This run uses the ASAP7 PDK with modified .lib files. The gates' delay, capacitance and power values were changed, so the results differ from those of the original ASAP7. The other PDK files (.lef, .gds, wire RC) are unchanged.

$ cat src/rtl/kronos_wb_sched.sv
// Write-back scheduler: shares the regfile write port between EX and LD results,
// tracks pending writes and raises decode stalls. Optional bypass: KRONOS_WB_BYPASS_EN.
module kronos_wb_sched #(
  parameter int unsigned STARVE_MAX = 32'd4
) (
  input  logic        clk,
  input  logic        rstz,
  input  logic        flush,
  input  logic        issue_vld,
  input  logic        issue_rdy,
  input  logic        issue_regwr,
  input  logic [4:0]  issue_rd,
  input  logic        rs1_en,
  input  logic        rs2_en,
  input  logic [4:0]  rs1,
  input  logic [4:0]  rs2,
  output logic        stall,
  input  logic        ex_vld,
  output logic        ex_rdy,
  input  logic [4:0]  ex_rd,
  input  logic [31:0] ex_data,
  input  logic        ld_vld,
  output logic        ld_rdy,
  input  logic [4:0]  ld_rd,
  input  logic [31:0] ld_data,
  output logic        regwr_en,
  output logic [4:0]  regwr_sel,
  output logic [31:0] regwr_data,
  output logic        fwd1,
  output logic        fwd2,
  output logic [31:0] fwd_data,
  output logic        sb_err
);

  localparam int unsigned CNT_W = $clog2(STARVE_MAX + 32'd1);
  localparam logic [CNT_W-1:0] CNT_MAX = CNT_W'(STARVE_MAX);
  localparam logic [CNT_W-1:0] CNT_ONE = CNT_W'(32'd1);

  logic [31:0]      pending_r;
  logic [31:0]      pending_s;
  logic [CNT_W-1:0] starve_cnt_r;
  logic [CNT_W-1:0] starve_cnt_s;
  logic             sb_err_r;
  logic             sb_err_s;
  logic             regwr_en_r;
  logic [4:0]       regwr_sel_r;
  logic [31:0]      regwr_data_r;

  logic             ld_win_s;
  logic             ex_win_s;
  logic [4:0]       win_rd_s;
  logic [31:0]      win_data_s;
  logic             commit_s;

  logic             raw1_s;
  logic             raw2_s;
  logic             waw_s;
  logic             hit1_s;
  logic             hit2_s;
  logic             hitw_s;
  logic             stall_s;
  logic             fire_s;

  // Grant: LD wins ties unless EX has already lost STARVE_MAX cycles in a row.
  always_comb begin
    ld_win_s     = 1'b0;
    ex_win_s     = 1'b0;
    win_rd_s     = ex_rd;
    win_data_s   = ex_data;
    starve_cnt_s = starve_cnt_r;
    if (ld_vld && !(ex_vld && (starve_cnt_r == CNT_MAX))) begin
      ld_win_s   = 1'b1;
      win_rd_s   = ld_rd;
      win_data_s = ld_data;
    end else if (ex_vld) begin
      ex_win_s = 1'b1;
    end else begin
      ld_win_s = 1'b0;
    end
    if (!ex_vld || ex_win_s) begin
      starve_cnt_s = {CNT_W{1'b0}};
    end else if (ld_win_s && (starve_cnt_r != CNT_MAX)) begin
      starve_cnt_s = starve_cnt_r + CNT_ONE;
    end else begin
      starve_cnt_s = starve_cnt_r;
    end
  end

  assign commit_s = (ex_win_s | ld_win_s) & (win_rd_s != 5'd0);

  // Hazard detection; with bypass, a register committing this cycle is not a hazard.
  always_comb begin
    raw1_s = rs1_en & pending_r[rs1] & (rs1 != 5'd0);
    raw2_s = rs2_en & pending_r[rs2] & (rs2 != 5'd0);
    waw_s  = issue_vld & issue_regwr & (issue_rd != 5'd0) & pending_r[issue_rd];
`ifdef KRONOS_WB_BYPASS_EN
    hit1_s = regwr_en_r & (regwr_sel_r == rs1);
    hit2_s = regwr_en_r & (regwr_sel_r == rs2);
    hitw_s = regwr_en_r & (regwr_sel_r == issue_rd);
`else
    hit1_s = 1'b0;
    hit2_s = 1'b0;
    hitw_s = 1'b0;
`endif
    stall_s = (raw1_s & ~hit1_s) | (raw2_s & ~hit2_s) | (waw_s & ~hitw_s);
    fire_s  = issue_vld & issue_rdy & ~flush & ~stall_s;
  end

  // Scoreboard update: commit clears first, a same-edge issue set then wins.
  always_comb begin
    pending_s = pending_r;
    sb_err_s  = sb_err_r;
    if (regwr_en_r) begin
      if (!pending_r[regwr_sel_r]) begin
        sb_err_s = 1'b1;
      end else begin
        sb_err_s = sb_err_r;
      end
      pending_s[regwr_sel_r] = 1'b0;
    end else begin
      pending_s = pending_r;
    end
    if (fire_s && issue_regwr && (issue_rd != 5'd0)) begin
      pending_s[issue_rd] = 1'b1;
    end else begin
      sb_err_s = sb_err_s;
    end
  end

  // State and registered write-port outputs.
  always_ff @(posedge clk or negedge rstz) begin
    if (!rstz) begin
      pending_r    <= 32'd0;
      starve_cnt_r <= {CNT_W{1'b0}};
      sb_err_r     <= 1'b0;
      regwr_en_r   <= 1'b0;
      regwr_sel_r  <= 5'd0;
      regwr_data_r <= 32'd0;
    end else begin
      pending_r    <= pending_s;
      starve_cnt_r <= starve_cnt_s;
      sb_err_r     <= sb_err_s;
      regwr_en_r   <= commit_s;
      if (commit_s) begin
        regwr_sel_r  <= win_rd_s;
        regwr_data_r <= win_data_s;
      end
    end
  end

  assign ex_rdy     = rstz & ex_win_s;
  assign ld_rdy     = rstz & ld_win_s;
  assign stall      = rstz & stall_s;
  assign fwd1       = rstz & raw1_s & hit1_s;
  assign fwd2       = rstz & raw2_s & hit2_s;
  assign regwr_en   = regwr_en_r;
  assign regwr_sel  = regwr_sel_r;
  assign regwr_data = regwr_data_r;
  assign sb_err     = sb_err_r;
`ifdef KRONOS_WB_BYPASS_EN
  assign fwd_data   = regwr_data_r;
`else
  assign fwd_data   = 32'd0;
`endif

endmodule

$ cat config.mk
export PLATFORM = asap7
export DESIGN_NAME = kronos_wb_sched
export DESIGN_NICKNAME = d
export VERILOG_FILES = /design/src/rtl/kronos_wb_sched.sv
export SDC_FILE = /design/constraint.sdc
export NUM_CORES = 1
export LEC_CHECK = 0
export ABC_AREA = 1
export BC_NLDM_LIB_FILES = /design/modified/asap7sc7p5t_AO_RVT_FF_nldm_211120.lib /design/modified/asap7sc7p5t_INVBUF_RVT_FF_nldm_220122.lib /design/modified/asap7sc7p5t_OA_RVT_FF_nldm_211120.lib /design/modified/asap7sc7p5t_SIMPLE_RVT_FF_nldm_211120.lib /design/modified/asap7sc7p5t_SEQ_RVT_FF_nldm_220123.lib
export BUFFER_PORTS_ARGS = -buffer_cell BUFx2_ASAP7_75t_R
export CORE_MARGIN = 1.5
export CORE_UTILIZATION = 55
export CORNER = BC
export CTS_CLUSTER_DIAMETER = 20
export CTS_CLUSTER_SIZE = 25
export DETAILED_ROUTE_END_ITERATION = 10
export PLACE_DENSITY = 0.85
export SYNTH_ARGS = -nofsm -noshare
export SYNTH_HDL_FRONTEND = slang
export SYNTH_SLANG_ARGS = --single-unit
$ cat constraint.sdc
# times in ps, capacitances in fF
create_clock -name clk -period 420 [get_ports clk]
set_clock_uncertainty 10 [all_clocks]
set_input_delay 84 -clock clk [delete_from_list [all_inputs] [get_ports clk]]
set_output_delay 84 -clock clk [all_outputs]
set_load 5 [all_outputs]
$ cat asap7_excerpts/config.mk
# Some lines of asap7/config.mk
# The design's config.mk overrides what is set with ?=.
export DONT_USE_CELLS          = *x1p*_ASAP7* *xp*_ASAP7*
export DONT_USE_CELLS          += SDF* ICG*
export IO_PLACER_H             ?= M4
export IO_PLACER_V             ?= M5
export PLACE_DENSITY ?= 0.60
export MIN_ROUTING_LAYER       ?= M2
export MIN_CLK_ROUTING_LAYER   ?= M4
export MAX_ROUTING_LAYER       ?= M7
$ cat asap7_excerpts/tech.lef
# Some lines of asap7/lef/asap7_tech_1x_201209.lef
LAYER M1
  TYPE ROUTING ;
  DIRECTION VERTICAL ;
  PITCH 0.036 ;
  WIDTH 0.018 ;
END M1
LAYER M2
  TYPE ROUTING ;
  DIRECTION HORIZONTAL ;
  WIDTH 0.018 ;
  PITCH 0.045 0.036 ;
END M2
LAYER M3
  TYPE ROUTING ;
  DIRECTION VERTICAL ;
  PITCH 0.036 ;
  WIDTH 0.018 ;
END M3
LAYER M4
  TYPE ROUTING ;
  DIRECTION HORIZONTAL ;
  PITCH 0.048 ;
  WIDTH 0.024 ;
END M4
LAYER M5
  TYPE ROUTING ;
  DIRECTION VERTICAL ;
  PITCH 0.048 ;
  WIDTH 0.024 ;
END M5
LAYER M6
  TYPE ROUTING ;
  DIRECTION HORIZONTAL ;
  PITCH 0.064 ;
  WIDTH 0.032 ;
END M6
LAYER M7
  TYPE ROUTING ;
  DIRECTION VERTICAL ;
  PITCH 0.064 ;
  WIDTH 0.032 ;
  TYPE ROUTING ;
  DIRECTION VERTICAL ;
END M7
# Some lines of asap7/lef/asap7sc7p5t_28_R_1x_220121a.lef
SITE asap7sc7p5t
  CLASS CORE ;
  SIZE 0.054 BY 0.270 ;
END asap7sc7p5t
$ cat asap7_excerpts/setRC.tcl
# Some lines of asap7/setRC.tcl
# kohm/um and fF/um, for estimates until the routed wires are extracted.
set_layer_rc -layer M2 -resistance 4.62311E-02 -capacitance 1.84542E-01
set_layer_rc -layer M3 -resistance 3.63251E-02 -capacitance 1.53955E-01
set_layer_rc -layer M4 -resistance 2.03083E-02 -capacitance 1.89434E-01
set_layer_rc -layer M5 -resistance 1.93005E-02 -capacitance 1.71593E-01
set_layer_rc -layer M6 -resistance 1.18619E-02 -capacitance 1.76146E-01
set_layer_rc -layer M7 -resistance 1.25311E-02 -capacitance 1.47030E-01
set_wire_rc -signal -resistance 3.23151E-02 -capacitance 1.73323E-01
set_wire_rc -clock -resistance 5.13971E-02 -capacitance 1.44549E-01
$ cat asap7_excerpts/modified/cells.lib
/* Modified .lib (not the original ASAP7 values) */
/* An excerpt, not the whole library; the values are the modified ones that the flow read. It holds,
   for a selection of cell families, the type with the most instances after synthesis of run 1. Some
   cells of the worst setup path after layout of run 1 are included. Delay tables are given for some
   arcs of that path, cut to the rows and columns near its slews and loads. The other tables are
   samples, cut to their first index points. All files have the units and conditions of the first.
   Other cells, attributes and tables are omitted. */
/* /design/modified/asap7sc7p5t_AO_RVT_FF_nldm_211120.lib (modified) */
library (asap7sc7p5t_AO_RVT_FF_nldm_211120) {
  delay_model : table_lookup;
  capacitive_load_unit (1,ff);
  leakage_power_unit : "1pW";
  time_unit : "1ps";
  voltage_unit : "1V";
  nom_voltage : 0.77;
  lu_table_template (delay_template_7x7_x1) {
    variable_1 : input_net_transition;
    variable_2 : total_output_net_capacitance;
  }
  cell (AO21x1_ASAP7_75t_R) {
    area : 0.08748;
    leakage_power () {
      value : 80.3748;
    }
    pin (Y) {
      direction : output;
      function : "(A1 * A2) + (B)";
    }
    pin (A1) {
      direction : input;
      capacitance : 0.483606;
    }
    pin (A2) {
      direction : input;
      capacitance : 0.494655;
    }
    pin (B) {
      direction : input;
      capacitance : 0.494881;
    }
  }
  cell (AOI21x1_ASAP7_75t_R) {
    area : 0.11664;
    pin (Y) {
      direction : output;
      function : "(!A1 * !B) + (!A2 * !B)";
      timing () {
        related_pin : "A1";
        timing_sense : negative_unate;
        timing_type : combinational;
        cell_rise (delay_template_7x7_x1) {
          index_1 ("10, 20, 40");
          index_2 ("0.72, 1.44, 2.88");
          values ( \
            "10.2366, 12.7875, 17.6473", \
            "12.0919, 15.0994, 20.4836", \
            "14.9144, 18.5401, 24.8779" \
          );
        }
      }
      timing () {
        related_pin : "A2";
        timing_sense : negative_unate;
        timing_type : combinational;
        cell_rise (delay_template_7x7_x1) {
          index_1 ("20, 40");
          index_2 ("0.36, 0.72");
          values ( \
            "11.9316, 13.4423", \
            "14.9268, 16.7474" \
          );
        }
      }
    }
    pin (A1) {
      direction : input;
      capacitance : 0.967036;
    }
    pin (A2) {
      direction : input;
      capacitance : 0.850021;
    }
    pin (B) {
      direction : input;
      capacitance : 0.968464;
    }
  }
}
/* /design/modified/asap7sc7p5t_INVBUF_RVT_FF_nldm_220122.lib (modified) */
library (asap7sc7p5t_INVBUF_RVT_FF_nldm_211120) {
  lu_table_template (delay_template_7x7_x1) {
    variable_1 : input_net_transition;
    variable_2 : total_output_net_capacitance;
  }
  cell (BUFx2_ASAP7_75t_R) {
    area : 0.0729;
    leakage_power () {
      value : 58.2757;
    }
    pin (Y) {
      direction : output;
      function : "A";
      timing () {
        related_pin : "A";
        timing_sense : positive_unate;
        timing_type : combinational;
        cell_rise (delay_template_7x7_x1) {
          index_1 ("5, 10");
          index_2 ("5.76, 11.52");
          values ( \
            "31.9499, 44.8315", \
            "34.5039, 47.3832" \
          );
        }
      }
    }
    pin (A) {
      direction : input;
      capacitance : 0.455863;
    }
  }
  cell (BUFx6f_ASAP7_75t_R) {
    area : 0.1458;
    pin (Y) {
      direction : output;
      function : "A";
      timing () {
        related_pin : "A";
        timing_sense : positive_unate;
        timing_type : combinational;
        cell_rise (delay_template_7x7_x1) {
          index_1 ("40, 80");
          index_2 ("5.76, 11.52");
          values ( \
            "34.0652, 39.0417", \
            "41.7155, 46.8581" \
          );
        }
      }
    }
    pin (A) {
      direction : input;
      capacitance : 1.0532;
    }
  }
  cell (INVx1_ASAP7_75t_R) {
    area : 0.04374;
    leakage_power () {
      value : 19.5697;
    }
    pin (Y) {
      direction : output;
      function : "!A";
      timing () {
        related_pin : "A";
        timing_sense : negative_unate;
        timing_type : combinational;
        cell_rise (delay_template_7x7_x1) {
          index_1 ("5, 10, 20");
          index_2 ("0.72, 1.44");
          values ( \
            "7.56765, 10.4451", \
            "9.72121, 12.8954", \
            "12.7689, 16.9853" \
          );
        }
      }
    }
    pin (A) {
      direction : input;
      capacitance : 0.663205;
    }
  }
}
/* /design/modified/asap7sc7p5t_OA_RVT_FF_nldm_211120.lib (modified) */
library (asap7sc7p5t_OA_RVT_FF_nldm_211120) {
  lu_table_template (delay_template_7x7_x1) {
    variable_1 : input_net_transition;
    variable_2 : total_output_net_capacitance;
  }
  power_lut_template (power_template_7x7_x1) {
    variable_1 : input_transition_time;
    variable_2 : total_output_net_capacitance;
  }
  cell (OAI21x1_ASAP7_75t_R) {
    area : 0.11664;
    leakage_power () {
      value : 76.0069;
    }
    pin (Y) {
      direction : output;
      function : "(!A1 * !A2) + (!B)";
      timing () {
        related_pin : "A2";
        timing_sense : negative_unate;
        timing_type : combinational;
        cell_fall (delay_template_7x7_x1) {
          index_1 ("20, 40, 80");
          index_2 ("0.72, 1.44, 2.88");
          values ( \
            "8.86749, 10.7635, 14.1681", \
            "10.7785, 13.1206, 17.1494", \
            "13.017, 16.0251, 21.1544" \
          );
        }
      }
      internal_power () {
        related_pin : "B";
        when : "(!A1 * A2)";
        rise_power (power_template_7x7_x1) {
          index_1 ("5, 10");
          index_2 ("0.72, 1.44, 2.88");
          values ( \
            "0.511097, 0.52098, 0.534725", \
            "0.499257, 0.505221, 0.517821" \
          );
        }
      }
    }
    pin (A1) {
      direction : input;
      capacitance : 1.05333;
    }
    pin (A2) {
      direction : input;
      capacitance : 0.917082;
    }
    pin (B) {
      direction : input;
      capacitance : 1.17206;
    }
  }
}
/* /design/modified/asap7sc7p5t_SIMPLE_RVT_FF_nldm_211120.lib (modified) */
library (asap7sc7p5t_SIMPLE_RVT_FF_nldm_250407) {
  lu_table_template (delay_template_7x7) {
    variable_1 : input_net_transition;
    variable_2 : total_output_net_capacitance;
  }
  power_lut_template (power_template_7x7) {
    variable_1 : input_transition_time;
    variable_2 : total_output_net_capacitance;
  }
  cell (AND3x1_ASAP7_75t_R) {
    area : 0.08748;
    cell_leakage_power : 29.017;
    leakage_power () {
      value : 29.017;
    }
    pin (Y) {
      direction : output;
      function : "(A * B * C)";
      timing () {
        related_pin : "A";
        timing_sense : positive_unate;
        timing_type : combinational;
        cell_rise (delay_template_7x7) {
          index_1 ("5, 10");
          index_2 ("0.72, 1.44");
          values ( \
            "25.3344, 29.4518", \
            "27.3541, 31.4486" \
          );
        }
      }
    }
    pin (A) {
      direction : input;
      capacitance : 0.712121;
    }
    pin (B) {
      direction : input;
      capacitance : 0.667567;
    }
    pin (C) {
      direction : input;
      capacitance : 0.703505;
    }
  }
  cell (NAND2x1_ASAP7_75t_R) {
    area : 0.08748;
    cell_leakage_power : 44.5439;
    leakage_power () {
      value : 44.5439;
    }
    pin (Y) {
      direction : output;
      function : "(!A) + (!B)";
      timing () {
        related_pin : "A";
        timing_sense : negative_unate;
        timing_type : combinational;
        cell_fall (delay_template_7x7) {
          index_1 ("20, 40, 80");
          index_2 ("0.72, 1.44");
          values ( \
            "9.6918, 12.1313", \
            "11.3591, 14.467", \
            "12.6403, 16.8482" \
          );
        }
      }
      internal_power () {
        related_pin : "B";
        rise_power (power_template_7x7) {
          index_1 ("5, 10, 20");
          index_2 ("0.72, 1.44");
          values ( \
            "0.282301, 0.308647", \
            "0.257475, 0.280333", \
            "0.248699, 0.262373" \
          );
        }
      }
    }
    pin (A) {
      direction : input;
      capacitance : 0.981872;
    }
    pin (B) {
      direction : input;
      capacitance : 0.9833;
    }
  }
  cell (NOR2x1_ASAP7_75t_R) {
    area : 0.08748;
    cell_leakage_power : 26.6063;
    leakage_power () {
      value : 26.6063;
    }
    pin (Y) {
      direction : output;
      function : "(!A * !B)";
      timing () {
        related_pin : "A";
        timing_sense : negative_unate;
        timing_type : combinational;
        cell_fall (delay_template_7x7) {
          index_1 ("10, 20, 40");
          index_2 ("0.72, 1.44, 2.88");
          values ( \
            "14.1526, 17.1619, 22.9468", \
            "17.9834, 21.7982, 28.1961", \
            "23.1489, 28.1691, 36.4838" \
          );
        }
      }
    }
    pin (A) {
      direction : input;
      capacitance : 0.838869;
    }
    pin (B) {
      direction : input;
      capacitance : 0.850226;
    }
  }
  cell (OR4x1_ASAP7_75t_R) {
    area : 0.10206;
    cell_leakage_power : 41.657;
    leakage_power () {
      value : 41.657;
    }
    pin (Y) {
      direction : output;
      function : "(A) + (B) + (C) + (D)";
      timing () {
        related_pin : "A";
        timing_sense : positive_unate;
        timing_type : combinational;
        cell_rise (delay_template_7x7) {
          index_1 ("5, 10");
          index_2 ("0.72, 1.44");
          values ( \
            "12.5864, 15.1851", \
            "14.3848, 16.9866" \
          );
        }
      }
    }
    pin (A) {
      direction : input;
      capacitance : 0.663499;
    }
    pin (B) {
      direction : input;
      capacitance : 0.619781;
    }
    pin (C) {
      direction : input;
      capacitance : 0.618457;
    }
    pin (D) {
      direction : input;
      capacitance : 0.636747;
    }
  }
  cell (TIEHIx1_ASAP7_75t_R) {
    area : 0.04374;
    cell_leakage_power : 0.596744;
    leakage_power () {
      value : 0.596744;
    }
    pin (H) {
      direction : output;
      function : "1";
    }
  }
  cell (XNOR2x2_ASAP7_75t_R) {
    area : 0.16038;
    cell_leakage_power : 106.512;
    leakage_power () {
      value : 106.512;
    }
    pin (Y) {
      direction : output;
      function : "(A * B) + (!A * !B)";
      timing () {
        related_pin : "A";
        timing_sense : non_unate;
        timing_type : combinational;
        cell_rise (delay_template_7x7) {
          index_1 ("5, 10");
          index_2 ("1.44, 2.88");
          values ( \
            "30.2735, 33.5839", \
            "31.9604, 35.2787" \
          );
        }
      }
    }
    pin (A) {
      direction : input;
      capacitance : 1.23375;
    }
    pin (B) {
      direction : input;
      capacitance : 1.15635;
    }
  }
}
/* /design/modified/asap7sc7p5t_SEQ_RVT_FF_nldm_220123.lib (modified) */
library (asap7sc7p5t_SEQ_RVT_FF_nldm_220123) {
  lu_table_template (delay_template_7x7) {
    variable_1 : input_net_transition;
    variable_2 : total_output_net_capacitance;
  }
  power_lut_template (passive_power_template_7x1) {
    variable_1 : input_transition_time;
  }
  cell (DFFASRHQNx1_ASAP7_75t_R) {
    area : 0.37908;
    leakage_power () {
      value : 93.4288;
    }
    pin (QN) {
      direction : output;
      function : "IQN";
      timing () {
        related_pin : "CLK";
        timing_sense : non_unate;
        timing_type : rising_edge;
        cell_rise (delay_template_7x7) {
          index_1 ("5, 10, 20");
          index_2 ("0.72, 1.44, 2.88");
          values ( \
            "36.205, 39.6663, 45.3793", \
            "37.6898, 41.161, 46.8767", \
            "40.3435, 43.815, 49.5303" \
          );
        }
      }
    }
    pin (CLK) {
      direction : input;
      capacitance : 0.39749;
      internal_power () {
        when : "(!D * !RESETN * !SETN * !QN)";
        rise_power (passive_power_template_7x1) {
          index_1 ("5, 10, 20");
          values ( \
            "0.54189, 0.534049, 0.526455" \
          );
        }
      }
    }
    pin (D) {
      direction : input;
      capacitance : 0.492509;
    }
    pin (RESETN) {
      direction : input;
      capacitance : 0.634298;
    }
    pin (SETN) {
      direction : input;
      capacitance : 0.919923;
    }
    ff (IQN,IQNN) {
      clear : "!SETN";
      clocked_on : "CLK";
      next_state : "!D";
      preset : "!RESETN";
    }
  }
}
Results with the modified .lib:
# ---- Use of the excerpt's cells after synthesis of run 1
# cell_type count total_area_um2
set synth_cells_by_type {}
lappend synth_cells_by_type {OAI21x1 155 18.079}
lappend synth_cells_by_type {NAND2x1 130 11.372}
lappend synth_cells_by_type {INVx1 92 4.024}
lappend synth_cells_by_type {DFFASRHQNx1 74 28.052}
lappend synth_cells_by_type {AO21x1 71 6.211}
lappend synth_cells_by_type {BUFx2 52 3.791}
lappend synth_cells_by_type {AOI21x1 39 4.549}
lappend synth_cells_by_type {NOR2x1 33 2.887}
lappend synth_cells_by_type {AND3x1 15 1.312}
lappend synth_cells_by_type {BUFx6f 9 1.312}
lappend synth_cells_by_type {OR4x1 3 0.306}
lappend synth_cells_by_type {XNOR2x2 1 0.160}
lappend synth_cells_by_type {TIEHIx1 1 0.044}
lappend synth_cells_by_type {{types not in the excerpt (15)} 63 7.436}
lappend synth_cells_by_type {total 738 89.536}

# ---- Cell delays on the worst setup path of the routed design of run 1
# Extracted parasitics: loads include the wires, and delays are computed at the effective capacitance, not at the whole load.
dict set report layout_path_start {
  path_type {input-to-output}
  port_arrival_ps 84.0
}
# cell_type arc edges input_wire_delay_ps input_transition_ps fanout load_cap_fF cell_delay_ps t_out_ps
set layout_arcs {}
lappend layout_arcs {BUFx2 {A to Y} {rise to rise} 0.1 0.2 4 7.95 34.0 118.1}
lappend layout_arcs {BUFx6f {A to Y} {rise to rise} 0.8 45.6 8 8.96 37.3 156.2}
lappend layout_arcs {NAND2x1 {A to Y} {rise to fall} 1.8 23.8 1 1.10 11.3 169.3}
lappend layout_arcs {AOI21x1 {A1 to Y} {fall to rise} 0.1 18.2 1 0.97 12.7 182.2}
lappend layout_arcs {OAI21x1 {A2 to Y} {rise to fall} 0.1 27.0 1 0.97 10.2 192.5}
lappend layout_arcs {NAND2x1 {A to Y} {fall to rise} 0.0 16.5 1 1.30 16.6 209.1}
lappend layout_arcs {NOR2x1 {A to Y} {rise to fall} 0.2 18.5 1 1.09 19.3 228.6}
lappend layout_arcs {AOI21x1 {A1 to Y} {fall to rise} 0.1 20.4 1 1.65 15.9 244.6}
lappend layout_arcs {NOR2x2 {A to Y} {rise to fall} 0.1 24.8 2 2.17 21.1 265.8}
lappend layout_arcs {AOI21x1 {A2 to Y} {fall to rise} 0.3 22.6 1 0.65 13.6 279.7}
lappend layout_arcs {BUFx3 {A to Y} {rise to rise} 0.0 17.2 1 5.82 32.2 311.9}
dict set report layout_capture {
  arrival_time_ps 313.1
  required_ps 326.0
  path_slack_ps 12.9
}

Results with the modified .lib:
==> impl_metrics.toml, run 1 <==
[logic_synthesis]
seq_area_frac_synth_pct = 31.33
synthTopCellsByArea = "DFFASRHQNx1, OAI21x1, NAND2x1"
syn_avg_cell_area_um2 = 0.1213
syn_inst = 738
netlist.area_leader.share_pct = 31.33
synthDistinctLibCells = 28
synth.largest_area_cell = "DFFASRHQNx1"
ys_ff_latch = 74
netlist_area_um2 = 89.54
yosysWarnings = 1
ys.flop_type = "DFFASRHQNx1"
async_reset_ff_share_pct = 100.0

[global_route]
grt_pass1_wl_mm = 3.334
first_global_vias = 6639
grt_use_total_pct = 10.37
grt_max_degree = 75
grt_overflow_total = 0

[detailed_routing]
wl_m2_um = 693
wl_m4_um = 332
vias = 7253
wl_m3_mm = 1.007
firstDrtPassIters = 3
dr.first_iter.drc_count = 200
wl_per_cell_um = 2.009
wirelength_mm = 2.123
drc = 0
via_per_inst = 6.862
ant_nets = 0

[clocking]
cts_sinks = 74
postCtsHoldBufs = 0
cts.clk_slew.worst_paths_ps = 26
h-tree-depth = 3
clockBufferDepth = 2
clock_latency_ps = 78
cts_tree = "built"
cts_root_buffer = "BUFx4"
numCtsBuffers = 9

[worst_setup_path]
worst-endpoint-required_ps = 326
critPathKind = "in -> out"
cp-end-kind = "output pin"
crit_path_frequent_cell = "AOI21x1"
cp_max_fo = 8
slowest_delay_ps = 37
path_cells = "BUFx2 > BUFx6f > NAND2x1 > AOI21x1 > OAI21x1 > NAND2x1 > NOR2x1 > AOI21x1 > NOR2x2 > AOI21x1 > BUFx3"
reg2reg_slack_ps = 81
slowest_stage = "BUFx6f"
arrival_ps = 313
cp-start-kind = "primary input"

[finish]
syn2layout_area_growth_pct = 18.30
regArea_um2 = 28.05
layout.nets = 1060
multiInputGateArea_um2 = 50.69
mostFrequentLayoutCells = "OAI21x1, BUFx2, NAND2x1, INVx1"
final_common_cell = "OAI21x1"
layoutNonFillerInstCount = 1057
antenna_cells = 0
n_fill_cell = 843
drive_gt1_share_pct = 23.63

[power_and_ir_drop]
switchingPower_uw = 433.7
p_total_mw = 1.245
p_seq_share_pct = 45.7
vdd_drop_max_v = 0.003537
p_leak_nw = 34.06
power_density_mw_per_mm2 = 11750
p_clk_share_pct = 11.5
combPwrFrac_pct = 42.8
switching_share_pct = 34.83
p_int_uw = 811.3

[flow_run]
cap_violations = 0

[die]
fp.dieW_um = 15.76
rows = 46
die_height_um = 15.76
start_util_pct = 56.57
core_um2 = 158.3
pin_count = 175
dieArea_um2 = 248.3

[sta]
rsz0062_at_grt = "no"
period_minus_slack_ps = 407.1
setup_viol = 0
setup_tns_ps = 0
hold_viol = 0
hold_slack_ps = 16.29
maxSlewHeadroom_pct = 29.61
final_max_slew_viol_count = 0
fin_crit_sh_pct = 96.92
fmax_mhz = 2457
final.setup.worst_slack_ps = 12.95
worstMarginPinSlew_ps = 225.2

[run_status]
status = "completed"

[placed_design]
pre_cts_slack_ps = 9.203
routabilityCongestion = 0.6000
hpwl_mm = 1.741
dp.cells = 1038
portBuffers = 140

[worst_hold_path]
hp-class = "in -> reg"
==> sequential cells by signal (all words and copies together), names as in the netlist <==
register      cells
regwr_sel         5
starve_cnt_r      3
pending_r        32
regwr_data       32
sb_err            1
regwr_en          1
==> final cells by class <==
class	count	area share [%]
Clock buffer	10	0.9360
Multi-Input combinational cell	496	47.86
Clock inverter	5	0.3028
Tie cell	108	4.460
Tap cell	92	2.533
Sequential cell	74	26.48
Inverter	94	4.033
Timing Repair Buffer	178	13.39
==> power by group through the flow <==
stage	Combinational [mW]	Clock, mW	Sequential, mW
global placement	0.522	0	0.578
CTS	0.528	0.145	0.568
finish	0.533	0.143	0.569
detailed placement	0.526	0	0.581
floorplan	0.435	0	0.571
global route	0.554	0.153	0.573
==> worst paths after layout <==
kind / start / endpoint / cells past startpoint
hold / removal: ld_data[7] / regwr_data[7]$_DFFE_PN0P_ / 3
max in group asynchronous: rstz / pending_r[18]$_DFF_PN0_ / 2
min in group asynchronous: rstz / regwr_data[24]$_DFFE_PN0P_ / 2
setup reg to reg: starve_cnt_r[0]$_DFF_PN0_ / regwr_data[9]$_DFFE_PN0P_ / 10
hold reg to reg: pending_r[0]$_DFF_PN0_ / pending_r[0]$_DFF_PN0_ / 1
setup / recovery: issue_rd[0] / stall / 11
==> per-layer routing <==
metal	vias up	global-route usage (%)	share of wire [%]
M1	2732	-	-
M2	3784	22.67	33
M3	636	20.08	47
M4	101	5.025	16
M5	0	2.963	4.2
M6	0	0	0
M7	-	0	0
==> cell usage after synthesis (2+ instances only) <==
cell type and n:
BUFx6f 9, OAI22x1 2, OAI21x1 155, INVx1 92, AND3x1 15, BUFx2 52
AO22x1 16, BUFx4f 2, AO21x1 71, OA21x2 22, AOI21x1 39, BUFx12f 2
BUFx3 7, NAND2x1 130, NOR2x1 33, AND2x2 4, DFFASRHQNx1 74, OR4x1 3
==> kinds of logic (layout without fill, tap and decap cells) <==
family          after synthesis  after routing  share of synthesized area, %
compound gates              305            305                         37.39
xor+xnor                      1              1                        0.1791
buf+inv                     166            287                         11.95
flops                        74             74                         31.33
other cells                   2            108                       0.09770
simple gates                190            190                         19.05
==> per-stage QoR <==
stage,area (um^2),util [%]
5_1_grt,105.9,66.92
6_report,105.9,66.92
4_1_cts,105.8,66.83
3_3_place_gp,104.2,65.83
2_1_floorplan,94.17,-
3_5_place_dp,104.2,65.83
==> critical path: cells and delay by family <==
family,cells,cell delay (ps)
AOI/OAI and AO/OA,4,52
buffers and inverters,3,103
and+or+nand+nor,4,68
==> repair_timing <==
action / CTS / global route
setup buffers: 3 / 0
pin swaps: 1 / 0
resized for setup: 0 / 5
setup endpoints to repair: 1 / 1
gates cloned: 0 / 1
Power figures use the tool's default switching activity.
==> run 2: changes to the inputs <==
Clock period 420 ps to 410 ps, I/O delays scaled along.
Results with the modified .lib:
==> impl_metrics.toml, run 2 (synthesized netlist as in run 1, its figures left out) <==
[run_status]
status = "completed"

[worst_hold_path]
hp-class = "in -> reg"

[sta]
fmax_mhz = 2496
setup_viol = 0
maxSlewHeadroom_pct = 60.37
setup_tns_ps = 0
period_minus_slack_ps = 400.6
hold_viol = 0
final_max_slew_viol_count = 0
fin_crit_sh_pct = 97.71
final.setup.worst_slack_ps = 9.370
worstMarginPinSlew_ps = 126.8

[finish]
drive_gt1_share_pct = 26.20
layout.nets = 1071
mostFrequentLayoutCells = "OAI21x1, BUFx2, NAND2x1, DFFASRHQNx1, TIEHIx1"
final_common_cell = "OAI21x1"
finish.utilization_pct = 68.31
antenna_cells = 0
syn2layout_area_growth_pct = 20.76
layoutNonFillerInstCount = 1069
n_fill_cell = 808

[detailed_routing]
firstDrtPassIters = 4
wirelength_mm = 2.173
vias = 7263
dr.first_iter.drc_count = 149
drc = 0
ant_nets = 0
wl_per_cell_um = 2.033
via_per_inst = 6.794

[global_route]
grt_use_m4_pct = 5.486
first_global_vias = 6565
use_m2_pct = 22.88
grt_pass1_wl_mm = 3.336
busiest_layer = "M2"
grt_use_m3_pct = 20.31
grt_use_total_pct = 10.53
grt_overflow_total = 0
grt_max_degree = 41

[flow_run]
cap_violations = 0

[die]
dieArea_um2 = 248.3
rows = 46
start_util_pct = 56.57
core_um2 = 158.3
pin_count = 175
fp.dieW_um = 15.76
die_height_um = 15.76

[placed_design]
dp.cells = 1040
pre_cts_slack_ps = 5.075
portBuffers = 140
hpwl_mm = 1.750
routabilityCongestion = 0.6050

[clocking]
postCtsHoldBufs = 0
cts.clk_slew.worst_paths_ps = 29
clock_latency_ps = 79
cts_tree = "built"
clockBufferDepth = 2
h-tree-depth = 3
cts_root_buffer = "BUFx4"
numCtsBuffers = 9
cts_sinks = 74

[power_and_ir_drop]
p_total_mw = 1.392
p_leak_nw = 35.47
vdd_drop_max_v = 0.003812
power_density_mw_per_mm2 = 12870

[worst_setup_path]
critPathKind = "in -> out"
cp-end-kind = "output pin"
arrival_ps = 309
cp-start-kind = "primary input"
cp_max_fo = 5
worst-endpoint-required_ps = 318
reg2reg_slack_ps = 67
## run 2: cell type report
| class | count | area (um^2) | share of cell area (%) |
|---|---|---|---|
| multi-input cells | 497 | 50.78 | 46.97 |
| flip-flops and latches | 74 | 28.05 | 25.94 |
| repair buffers | 188 | 15.09 | 13.96 |
| tie cells | 108 | 4.724 | 4.369 |
| inverters | 94 | 4.534 | 4.194 |
| well taps | 92 | 2.683 | 2.481 |
| clock buffers | 13 | 2.056 | 1.901 |
| clock inverters | 3 | 0.2041 | 0.1888 |
## run 2: worst paths after layout
path | from | end | cells after the start
worst max-delay path | issue_rd[0] | stall | 11
worst min-delay path | ld_data[31] | regwr_data[31]$_DFFE_PN0P_ | 3
worst max register to register | starve_cnt_r[0]$_DFF_PN0_ | regwr_data[15]$_DFFE_PN0P_ | 10
worst min register to register | pending_r[0]$_DFF_PN0_ | pending_r[0]$_DFF_PN0_ | 1
max in group asynchronous | rstz | pending_r[4]$_DFF_PN0_ | 2
min in group asynchronous | rstz | regwr_sel[4]$_DFFE_PN0P_ | 2
## run 2: power by group
| part | switching (mW) | internal (mW) | leakage [nW] |
|---|---|---|---|
| combinational | 0.324 | 0.246 | 30.0 |
| clock | 0.0864 | 0.146 | 1.29 |
| sequential | 0.0528 | 0.537 | 4.20 |
## run 2: through the flow
stage	hold slack [ps]	area (um^2)
floorplan	24.44	94.17
global placement	27.50	104.4
detailed placement	27.36	104.4
CTS	10.90	106.7
global route	7.627	108.1
finish	11.29	108.1
## run 2: timing repair
action | in CTS | in global routing
pin swaps | 0 | 1
gates cloned | 0 | 1
endpoints found under the setup margin | 1 | 2
setup buffers | 0 | 12
resized for setup | 2 | 21
## run 2: layer usage
layer,vias up,wire length (um)
M2,3788,715
M5,0,88
M1,2756,-
M4,114,336
M3,605,1033
M6,0,0
M7,-,0
## run 2: worst max-delay path: stages
cell and delay [ps]:
BUFx2 33, BUFx3 40, NAND2x1 11, AOI21x1 12
OAI21x1 10, NAND2x1 14, NOR2x1 18, AOI21x1 17
NOR2x2 21, AOI21x1 15, BUFx4f 30
